File: config.mk
export PLATFORM = asap7
export DESIGN_NAME = alu_pipe
export DESIGN_NICKNAME = d
export VERILOG_FILES = /design/src/rtl/alu_pipe_pkg.sv /design/src/rtl/alu_pipe_core.sv /design/src/rtl/alu_pipe.sv
export SDC_FILE = /design/constraint.sdc
export NUM_CORES = 1
export LEC_CHECK = 0
export BUFFER_PORTS_ARGS = -buffer_cell BUFx3_ASAP7_75t_R
export CORE_UTILIZATION = 40
export CORNER = TC
export DETAILED_ROUTE_END_ITERATION = 10
export GPL_TIMING_DRIVEN = 0
export PLACE_DENSITY = 0.67
export RECOVER_POWER = 50
export SLEW_MARGIN = 20
export SYNTH_ARGS = -nofsm -noshare
export SYNTH_HDL_FRONTEND = slang
export SYNTH_HIERARCHICAL = 1
export SYNTH_MINIMUM_KEEP_SIZE = 0
export SYNTH_SLANG_ARGS = --single-unit
export TNS_END_PERCENT = 20
File: constraint.sdc
# times in ps, capacitances in fF
create_clock -name clk -period 1050 [get_ports clk]
set_input_delay 262.5 -clock clk [delete_from_list [all_inputs] [get_ports clk]]
set_output_delay 262.5 -clock clk [all_outputs]
set_load 0.5 [all_outputs]
File: src/rtl/alu_pipe_pkg.sv
// AluCntrl operation encoding shared by the ALU pipe and its combinational core.
package control_signals;

    localparam int unsigned ALU_OP_W = 4;

    typedef enum logic [ALU_OP_W-1:0] {
        ALU_ADD      = 4'd0,
        ALU_SUB      = 4'd1,
        ALU_SHIFT_LL = 4'd2,
        ALU_SHIFT_RL = 4'd3,
        ALU_SHIFT_RA = 4'd4,
        ALU_SET_LT   = 4'd5,
        ALU_SET_LTU  = 4'd6,
        ALU_XOR      = 4'd7,
        ALU_OR       = 4'd8,
        ALU_AND      = 4'd9,
        ALU_PASS_A   = 4'd10,
        ALU_PASS_B   = 4'd11,
        ALU_PC_INC   = 4'd12
    } AluCntrl;

    localparam AluCntrl ALU_LAST_LEGAL = ALU_PC_INC;

endpackage

File: src/rtl/alu_pipe_core.sv
// Combinational AluCntrl datapath: (op, a, b) -> (result, err). Optional
// status flags are built only when ALU_PIPE_FLAGS_EN is defined.
module alu_core
    import control_signals::*;
#(
    parameter int unsigned WIDTH       = 32,
    parameter int unsigned PC_INC_STEP = 4
) (
    input  logic [ALU_OP_W-1:0] op,
    input  logic [WIDTH-1:0]    a,
    input  logic [WIDTH-1:0]    b,
    output logic [WIDTH-1:0]    result,
    output logic                err
`ifdef ALU_PIPE_FLAGS_EN
   ,output logic                zero,
    output logic                neg,
    output logic                carry,
    output logic                ovf
`endif
);

    localparam int unsigned SHW = $clog2(WIDTH);
    // Adders carry an extra bit only when the carry flag needs it.
`ifdef ALU_PIPE_FLAGS_EN
    localparam int unsigned EW = WIDTH + 1;
`else
    localparam int unsigned EW = WIDTH;
`endif

    logic [SHW-1:0] shamt;
    logic [EW-1:0]  sum;
    logic [EW-1:0]  diff;
    logic [EW-1:0]  inc;

    assign shamt = b[SHW-1:0];
    assign sum   = EW'(a) + EW'(b);
    assign diff  = EW'(a) + EW'(~b) + EW'(1);
    assign inc   = EW'(a) + EW'(PC_INC_STEP);

    always_comb begin
        result = '0;
        err    = 1'b0;
        case (op)
            ALU_ADD:      result = sum[WIDTH-1:0];
            ALU_SUB:      result = diff[WIDTH-1:0];
            ALU_SHIFT_LL: result = a << shamt;
            ALU_SHIFT_RL: result = a >> shamt;
            ALU_SHIFT_RA: result = $signed(a) >>> shamt;
            ALU_SET_LT:   result = {{(WIDTH-1){1'b0}}, $signed(a) < $signed(b)};
            ALU_SET_LTU:  result = {{(WIDTH-1){1'b0}}, a < b};
            ALU_XOR:      result = a ^ b;
            ALU_OR:       result = a | b;
            ALU_AND:      result = a & b;
            ALU_PASS_A:   result = a;
            ALU_PASS_B:   result = b;
            ALU_PC_INC:   result = inc[WIDTH-1:0];
            default:      err    = 1'b1;
        endcase
    end

`ifdef ALU_PIPE_FLAGS_EN
    localparam logic [WIDTH-1:0] STEP = WIDTH'(PC_INC_STEP);

    assign zero = (result == '0);
    assign neg  = result[WIDTH-1];

    // SUB carry is the no-borrow bit of a + ~b + 1.
    always_comb begin
        carry = 1'b0;
        ovf   = 1'b0;
        case (op)
            ALU_ADD: begin
                carry = sum[WIDTH];
                ovf   = (a[WIDTH-1] == b[WIDTH-1]) && (sum[WIDTH-1] != a[WIDTH-1]);
            end
            ALU_SUB: begin
                carry = diff[WIDTH];
                ovf   = (a[WIDTH-1] != b[WIDTH-1]) && (diff[WIDTH-1] != a[WIDTH-1]);
            end
            ALU_PC_INC: begin
                carry = inc[WIDTH];
                ovf   = (a[WIDTH-1] == STEP[WIDTH-1]) && (inc[WIDTH-1] != a[WIDTH-1]);
            end
            default: ;
        endcase
    end
`endif

endmodule

File: src/rtl/alu_pipe.sv
// Two-stage valid/ready ALU pipe with tag passthrough and illegal-op flagging.
// Define ALU_PIPE_FLAGS_EN to add registered zero/neg/carry/ovf outputs.
module alu_pipe
    import control_signals::*;
#(
    parameter int unsigned WIDTH       = 32,
    parameter int unsigned TAG_W       = 5,
    parameter int unsigned PC_INC_STEP = 4
) (
    input  logic                clk,
    input  logic                rst_n,
    input  logic                in_valid,
    output logic                in_ready,
    input  logic [ALU_OP_W-1:0] in_op,
    input  logic [WIDTH-1:0]    in_a,
    input  logic [WIDTH-1:0]    in_b,
    input  logic [TAG_W-1:0]    in_tag,
    output logic                out_valid,
    input  logic                out_ready,
    output logic [WIDTH-1:0]    out_result,
    output logic [TAG_W-1:0]    out_tag,
    output logic                out_err
`ifdef ALU_PIPE_FLAGS_EN
   ,output logic                out_zero,
    output logic                out_neg,
    output logic                out_carry,
    output logic                out_ovf
`endif
);

    logic                valid_s1;
    logic                valid_s2;
    logic [ALU_OP_W-1:0] op_s1;
    logic [WIDTH-1:0]    a_s1;
    logic [WIDTH-1:0]    b_s1;
    logic [TAG_W-1:0]    tag_s1;
    logic                rdy1;
    logic                rdy2;
    logic [WIDTH-1:0]    core_result;
    logic                core_err;
`ifdef ALU_PIPE_FLAGS_EN
    logic                core_zero;
    logic                core_neg;
    logic                core_carry;
    logic                core_ovf;
`endif

    // An empty stage always accepts, so bubbles collapse under backpressure.
    assign rdy2      = !valid_s2 || out_ready;
    assign rdy1      = !valid_s1 || rdy2;
    assign in_ready  = rdy1;
    assign out_valid = valid_s2;

    alu_core #(
        .WIDTH       (WIDTH),
        .PC_INC_STEP (PC_INC_STEP)
    ) u_core (
        .op     (op_s1),
        .a      (a_s1),
        .b      (b_s1),
        .result (core_result),
        .err    (core_err)
`ifdef ALU_PIPE_FLAGS_EN
       ,.zero   (core_zero),
        .neg    (core_neg),
        .carry  (core_carry),
        .ovf    (core_ovf)
`endif
    );

    always_ff @(posedge clk or negedge rst_n) begin
        if (!rst_n) begin
            valid_s1 <= 1'b0;
            op_s1    <= '0;
            a_s1     <= '0;
            b_s1     <= '0;
            tag_s1   <= '0;
        end else if (rdy1) begin
            valid_s1 <= in_valid;
            if (in_valid) begin
                op_s1  <= in_op;
                a_s1   <= in_a;
                b_s1   <= in_b;
                tag_s1 <= in_tag;
            end
        end
    end

    always_ff @(posedge clk or negedge rst_n) begin
        if (!rst_n) begin
            valid_s2   <= 1'b0;
            out_result <= '0;
            out_tag    <= '0;
            out_err    <= 1'b0;
`ifdef ALU_PIPE_FLAGS_EN
            out_zero   <= 1'b0;
            out_neg    <= 1'b0;
            out_carry  <= 1'b0;
            out_ovf    <= 1'b0;
`endif
        end else if (rdy2) begin
            valid_s2 <= valid_s1;
            if (valid_s1) begin
                out_result <= core_result;
                out_tag    <= tag_s1;
                out_err    <= core_err;
`ifdef ALU_PIPE_FLAGS_EN
                out_zero   <= core_zero;
                out_neg    <= core_neg;
                out_carry  <= core_carry;
                out_ovf    <= core_ovf;
`endif
            end
        end
    end

endmodule

==> out/metrics.cfg, run 1 <==
[layout]
drive_gt1_frac=0.433
diodes=0
syn_to_final_growth_pct=11.2
layout_commonest_cell=AO21x1
nets=2391
n_fill_cell=3034
post-route-util=0.450
instances_no_fill=2503
final_cell_mix=AO21x1, INVx1, BUFx2, OA21x2, NOR2x1
final_area_um2=262

[critical_path]
cp.arrival_ps=716
cp_max_fo=10
endpoint_kind=flip-flop
rrSetupSlack_ps=407
critPathKind=reg -> reg
start_kind=flip-flop
critical_path_required_ps=1122

[pwr]
seqPwrFrac=0.151
p_per_area_nw_per_um2=3980
internal_power_uw=599
power_mw=1.04
pwr-share-clk=0.193
p_switching_uw=445
pwr-share-comb=0.656
max-vdd-ir-drop_uv=1210
p_leak_nw=204
switching_share=0.426

[synthesis]
async_flop_share=1.00
postSynthAreaPerCell_um2=0.114
seq_area_frac_synth=0.182
synth_top_area_share=0.182
ys_seq_elements=113
synth_flop_cell=DFFASRHQNx1
yosys_warnings=33
synth.largest_area_cell=DFFASRHQNx1
netlist_top_cells_area=DFFASRHQNx1, AO21x1, OA21x2
synth_area_um2=236
synth.distinct_cells=49
netlist_instances=2063

[routing]
viasPerCell=9.06
dr.first_iter.drc_count=680
dr.pass1.iters=5
antenna_left=0
drt-total-wl_um=8350
wire_per_inst_um=3.34
num_vias=22700
route.detailed.drc=0

[placed_design]
hpwl_um=6800
post-place-ws_ps=427
place_inst=2471
gp_congestion=0.785
place_area_um2=257
portBuffers=116

[floorplanning]
die_h_um=26.3
ios=117
core_um2=583
initial_core_util=0.405
fp.dieArea_um2=691
rows=89
die_width_um=26.3

[cts]
htreeDepth=4
post-cts-setup-buffers=0
clock-sinks=113
clkSlewWorstSetupHoldPaths_ps=13
cts_resized=0
cts_buffers=17
ctsRootBufferMaster=BUFx8
cts_hold_buffers=0
cts_tree=built
clock_path_buffers=2
worstSkewPairLatency_ps=83

[sta]
slew_headroom=0.305
setup_viol=0
fin_crit_sh=0.613
min_period_ps=643
grt_setup_unrepaired=no
drv_slew=0
fin_ws_ps=407
final.setup.tns_ps=0
fmax_mhz=1550
worst_pin_slew_ps=222
fin_skew_ps=9.67
hold_slack_ps=59.3
finalHoldViolations=0

[grt]
grt_use_m2=0.307
grt_max_degree=41
grt_use_m4=0.0638
grt_overflow=0
grt_use_m3=0.266
top_usage_layer=M2
grt_usage=0.140
grt_pass1_wl_um=11900
grt_pass1_vias=19300

[run_status]
status=finished, final reports clean

[hold_path]
hold_class=reg -> reg

[flow_run]
maxCapViolCount=0

==> power groups by stage <==
stage	registers, mW	logic [mW]	clock network (mW)
2_1_floorplan	0.158	0.540	0
3_3_place_gp	0.160	0.666	0
3_5_place_dp	0.160	0.670	0
4_1_cts	0.158	0.672	0.204
5_1_grt	0.160	0.699	0.208
6_report	0.158	0.685	0.201
==> worst max-delay path: stages (launching register included) <==
cell	delay [ps]
DFFASRHQNx1	61
INVx1	11
BUFx3	29
BUFx3	37
BUFx2	44
BUFx2	46
AND2x2	32
FAx1	20
INVx1	24
MAJx2	36
AO211x2	26
OA211x2	46
OA221x2	46
OA21x2	30
XNOR2x1	21
AO32x1	32
OR3x1	35
OR3x1	31
OA21x2	18
==> final cells by class <==
type / instances / area [µm²] / share of cell area
buffer: 171 / 13.6 / 0.0520
clock buffer: 23 / 6.44 / 0.0246
clock inverter: 9 / 0.831 / 0.00317
inverter: 201 / 8.81 / 0.0336
multi-input combinational: 1577 / 169 / 0.645
sequential: 113 / 42.8 / 0.163
tap: 178 / 5.19 / 0.0198
tie: 113 / 4.94 / 0.0188
timing repair buffer: 118 / 10.3 / 0.0391
==> Yosys cell counts (3+ instances only) <==
cell and instances:
AND2x2 131, AND3x1 67, AND4x1 17, AND5x1 3, AO211x2 7, AO21x1 235, AO21x2 67, AO221x1 64
AO222x2 8, AO22x1 9, AO31x2 3, AO32x1 22, AOI211x1 18, AOI21x1 36, AOI221x1 5, AOI22x1 6
BUFx12f 8, BUFx2 135, BUFx3 20, BUFx6f 7, DFFASRHQNx1 113, INVx1 200, MAJx2 53, NAND2x1 97
NOR2x1 139, OA211x2 101, OA21x2 142, OA22x2 6, OA31x2 4, OAI21x1 29, OAI22x1 14, OR2x2 52
OR3x1 91, OR4x1 25, OR5x1 6, XNOR2x1 3, XNOR2x2 64, XOR2x2 40
==> path summary, 6_finish.rpt <==
kind | start | end | depth (start not counted)
min in group asynchronous | rst_n | out_result[1] | 1
setup / recovery | b_s1[0] | out_result[20] | 18
setup reg to reg | b_s1[0] | out_result[20] | 18
max in group asynchronous | rst_n | b_s1[0] | 3
hold reg to reg | tag_s1[4] | out_tag[4] | 1
hold / removal | tag_s1[4] | out_tag[4] | 1
==> logic make-up after synthesis <==
| kind of cell | share of synthesized area |
|---|---|
| AO/OA/AOI/OAI | 0.370 |
| AND/OR/NAND/NOR | 0.242 |
| adder cells (fa/ha/maj) | 0.0312 |
| flip-flops | 0.182 |
| buffers and inverters | 0.100 |
| other | 0.000186 |
| XOR/XNOR | 0.0745 |
==> sequential cells by signal (all words and copies together), names as in the netlist <==
register,flops
out_valid,1
out_tag,5
b_s1,32
op_s1,4
valid_s1,1
out_result,32
tag_s1,5
a_s1,32
out_err,1
==> metal layers <==
layer,share of wire,up-vias,wire [µm]
M4,0.17,369,1440
M5,0.054,32,447
M6,0.0032,6,27
M1,-,7688,-
M3,0.45,2493,3760
M2,0.32,12100,2680
M7,0.00096,-,8
No activity file was read; power rests on OpenSTA's default activity.
==> run 2: changes to the inputs <==
--- a/config.mk
+++ b/config.mk
@@ -5,12 +5,13 @@
 export SDC_FILE = /design/constraint.sdc
 export NUM_CORES = 1
 export LEC_CHECK = 0
+export ABC_AREA = 1
 export BUFFER_PORTS_ARGS = -buffer_cell BUFx3_ASAP7_75t_R
 export CORE_UTILIZATION = 40
 export CORNER = TC
 export DETAILED_ROUTE_END_ITERATION = 10
 export GPL_TIMING_DRIVEN = 0
-export PLACE_DENSITY = 0.67
+export PLACE_DENSITY = 0.66
 export RECOVER_POWER = 50
 export SLEW_MARGIN = 20
 export SYNTH_ARGS = -nofsm -noshare
==> constraint.sdc (replaced) <==
# times in ps, capacitances in fF
create_clock -name clk -period 633 [get_ports clk]
set_input_delay 158.25 -clock clk [delete_from_list [all_inputs] [get_ports clk]]
set_output_delay 158.25 -clock clk [all_outputs]
set_load 0.5 [all_outputs]
==> run 2 against run 1 <==
Against the previous run:
- non-clock buffer count down 28
- clock-buffer cell count down 4
- synthesized cell count up 33%
- critical path depth down 5
- power up 76%
- cell area up 26%
- register-to-register slack worse by 270 ps
- first-iteration DRC count down 38%
- final cell count up 30%
- combinational power up 84%
- global-route usage down 0.26 points
- wire length up 20%
- critical endpoint is now out_result[21]
- largest cell class unchanged
- largest power group unchanged
==> out/metrics.cfg, run 2 <==
[run_status]
status=finished, final reports clean

[hold_path]
hold_class=reg -> reg

[floorplanning]
die_width_um=29.5
fp.dieArea_um2=871
rows=101
core_um2=750
die_h_um=29.5
ios=117
initial_core_util=0.404

[layout]
layout_commonest_cell=NAND2x1
final_cell_mix=NAND2x1, OAI21x1, INVx1, AOI21x1, NOR2x1
final_area_um2=332
drive_gt1_frac=0.220
n_fill_cell=4167
syn_to_final_growth_pct=9.48
largestRegisters=a_s1: 32 flops, b_s1: 32 flops, out_result: 32 flops
diodes=0
nets=3069
ff_latch_area_um2=42.8
multi_input_area_um2=230

[routing]
m2Wirelength_um=3420
wl_m4_um=1560
dr.pass1.iters=4
drt-total-wl_um=9990
dr.first_iter.drc_count=425
top_layer=M7
route.detailed.drc=0
wl_m3_um=4610
wire_per_inst_um=3.07
viasPerCell=7.90
num_vias=25700
antenna_left=0

[grt]
grt_overflow=0
grt_pass1_vias=21900
grt_usage=0.137
grt_pass1_wl_um=14000
grt_max_degree=43

[placed_design]
place_area_um2=326
gp_congestion=0.724
hpwl_um=8430
portBuffers=116

[synthesis]
seq_area_frac_synth=0.141
netlist_top_cells_area=OAI21x1, DFFASRHQNx1, NAND2x1
synthSimpleGateAreaFrac=0.370
ys_seq_elements=113
synthAdderAreaFrac=0.00308
async_flop_share=1.00
synth.largest_area_cell=OAI21x1
synth_flop_cell=DFFASRHQNx1
synth_common_cells=NAND2x1, OAI21x1, INVx1
synth_compound_area_frac=0.358
postSynthAreaPerCell_um2=0.111
synth.most_common_cell=NAND2x1
synth_xor_area_frac=0.0291
yosys_warnings=33
synth_area_um2=303
synth_top_area_share=0.149
synth_comb_area_leader=simple AND/OR/NAND/NOR gates
synth.distinct_cells=46
netlist_instances=2741

[pwr]
power_mw=1.83
switching_share=0.541
pwr-share-comb=0.685
p_per_area_nw_per_um2=5530
seqPwrFrac=0.141
internal_power_uw=841
p_leak_nw=250
p_switching_uw=992
pwr-share-clk=0.173
max-vdd-ir-drop_uv=3330

[critical_path]
worst-path-buf-inv=4
slowest_delay_ps=63
cp_max_fo=10
cp.arrival_ps=556
path_cells=INVx1, INVx1, BUFx3, BUFx3, AOI21x1, OAI21x1, AOI21x1, OAI21x1, NAND3x1, NOR2x1, NAND3x1, NAND2x1, OAI21x1
critPathTopFamily=buffers and inverters
crit_top_cell=OAI21x1
rrSetupSlack_ps=134
crit_path_top_delay_cell=INVx1
endpoint_kind=flip-flop
critPathKind=reg -> reg
start_kind=flip-flop
critical_path_required_ps=690

[sta]
final.setup.tns_ps=0
min_period_ps=499
finalHoldViolations=0
fin_crit_sh=0.788
slew_headroom=0.359
worst_pin_slew_ps=205
fin_skew_ps=14.5
grt_setup_unrepaired=no
hold_slack_ps=56.0
fmax_mhz=2010
drv_slew=0
setup_viol=0

[cts]
cts_hold_buffers=0
cts_buffers=17
ctsRootBufferMaster=BUFx8
post-cts-setup-buffers=0
worstSkewPairLatency_ps=89
cts_resized=0
clock_path_buffers=2
cts_tree=built
htreeDepth=4
clock-sinks=113
clkSlewWorstSetupHoldPaths_ps=13

[flow_run]
maxCapViolCount=0

[run 2: cell types whose count changed in the layout (fill, tap and decap cells not counted), sizes merged, moves of 63 or more]
cell,change
AO21,-155
AO221,-63
AOI21,+274
INV,+154
NAND2,+473
NAND3,+68
NOR2,+140
OA21,-91
OA211,-95
OAI21,+358
OR3,-68
[run 2: metrics by stage]
| step | setup slack (ps) | instances | utilization |
|---|---|---|---|
| 5_1_grt | 129 | 3256 | 0.443 |
| 4_1_cts | 144 | 3256 | 0.445 |
| 2_1_floorplan | 229 | 2853 | - |
| 3_5_place_dp | 153 | 3224 | 0.435 |
| 6_report | 134 | 3256 | 0.443 |
| 3_3_place_gp | 154 | 3222 | 0.434 |
[run 2: logic make-up after synthesis]
| kind of cell | count (synthesis) |
|---|---|
| AND/OR/NAND/NOR | 1113 |
| AO/OA/AOI/OAI | 956 |
| buffers and inverters | 497 |
| flip-flops | 113 |
| XOR/XNOR | 55 |
| adder cells (fa/ha/maj) | 6 |
| other | 1 |
[run 2: path summary, 6_finish.rpt]
| kind | endpoint | cells after the start | from |
|---|---|---|---|
| setup / recovery | out_result[21] | 13 | b_s1[1] |
| hold / removal | out_result[28] | 1 | out_result[28] |
| hold reg to reg | out_result[28] | 1 | out_result[28] |
| min in group asynchronous | out_result[22] | 1 | rst_n |
| setup reg to reg | out_result[21] | 13 | b_s1[1] |
| max in group asynchronous | b_s1[8] | 3 | rst_n |
[run 2: layout make-up]
class | instances | share of cell area
Inverter | 354 | 0.0477
Clock inverter | 13 | 0.00558
Tie cell | 113 | 0.0149
Buffer | 143 | 0.0396
Tap cell | 253 | 0.0222
Sequential cell | 113 | 0.129
Timing Repair Buffer | 118 | 0.0309
Multi-Input combinational cell | 2130 | 0.693
Clock buffer | 19 | 0.0168
[run 2: worst reg2reg max path, stage delays in order, from the launching register on]
cell	delay, ps
DFFASRHQNx1	55
INVx1	47
INVx1	64
BUFx3	52
BUFx3	43
AOI21x1	28
OAI21x1	20
AOI21x1	31
OAI21x1	18
NAND3x1	29
NOR2x1	29
NAND3x1	28
NAND2x1	14
OAI21x1	10
[run 2: routing by layer]
metal,GRT usage,vias to the layer above
M5,0.0381,6
M6,0,2
M7,0,-
M4,0.0597,243
M2,0.309,14000
M1,-,9328
M3,0.266,2157
[run 2: power by group through the flow]
stage | clock network (mW) | logic [mW] | registers [mW]
floorplan | 0 | 1.01 | 0.260
global placement | 0 | 1.24 | 0.263
finish | 0.318 | 1.26 | 0.259
detailed placement | 0 | 1.24 | 0.264
CTS | 0.323 | 1.24 | 0.260
global route | 0.331 | 1.29 | 0.263
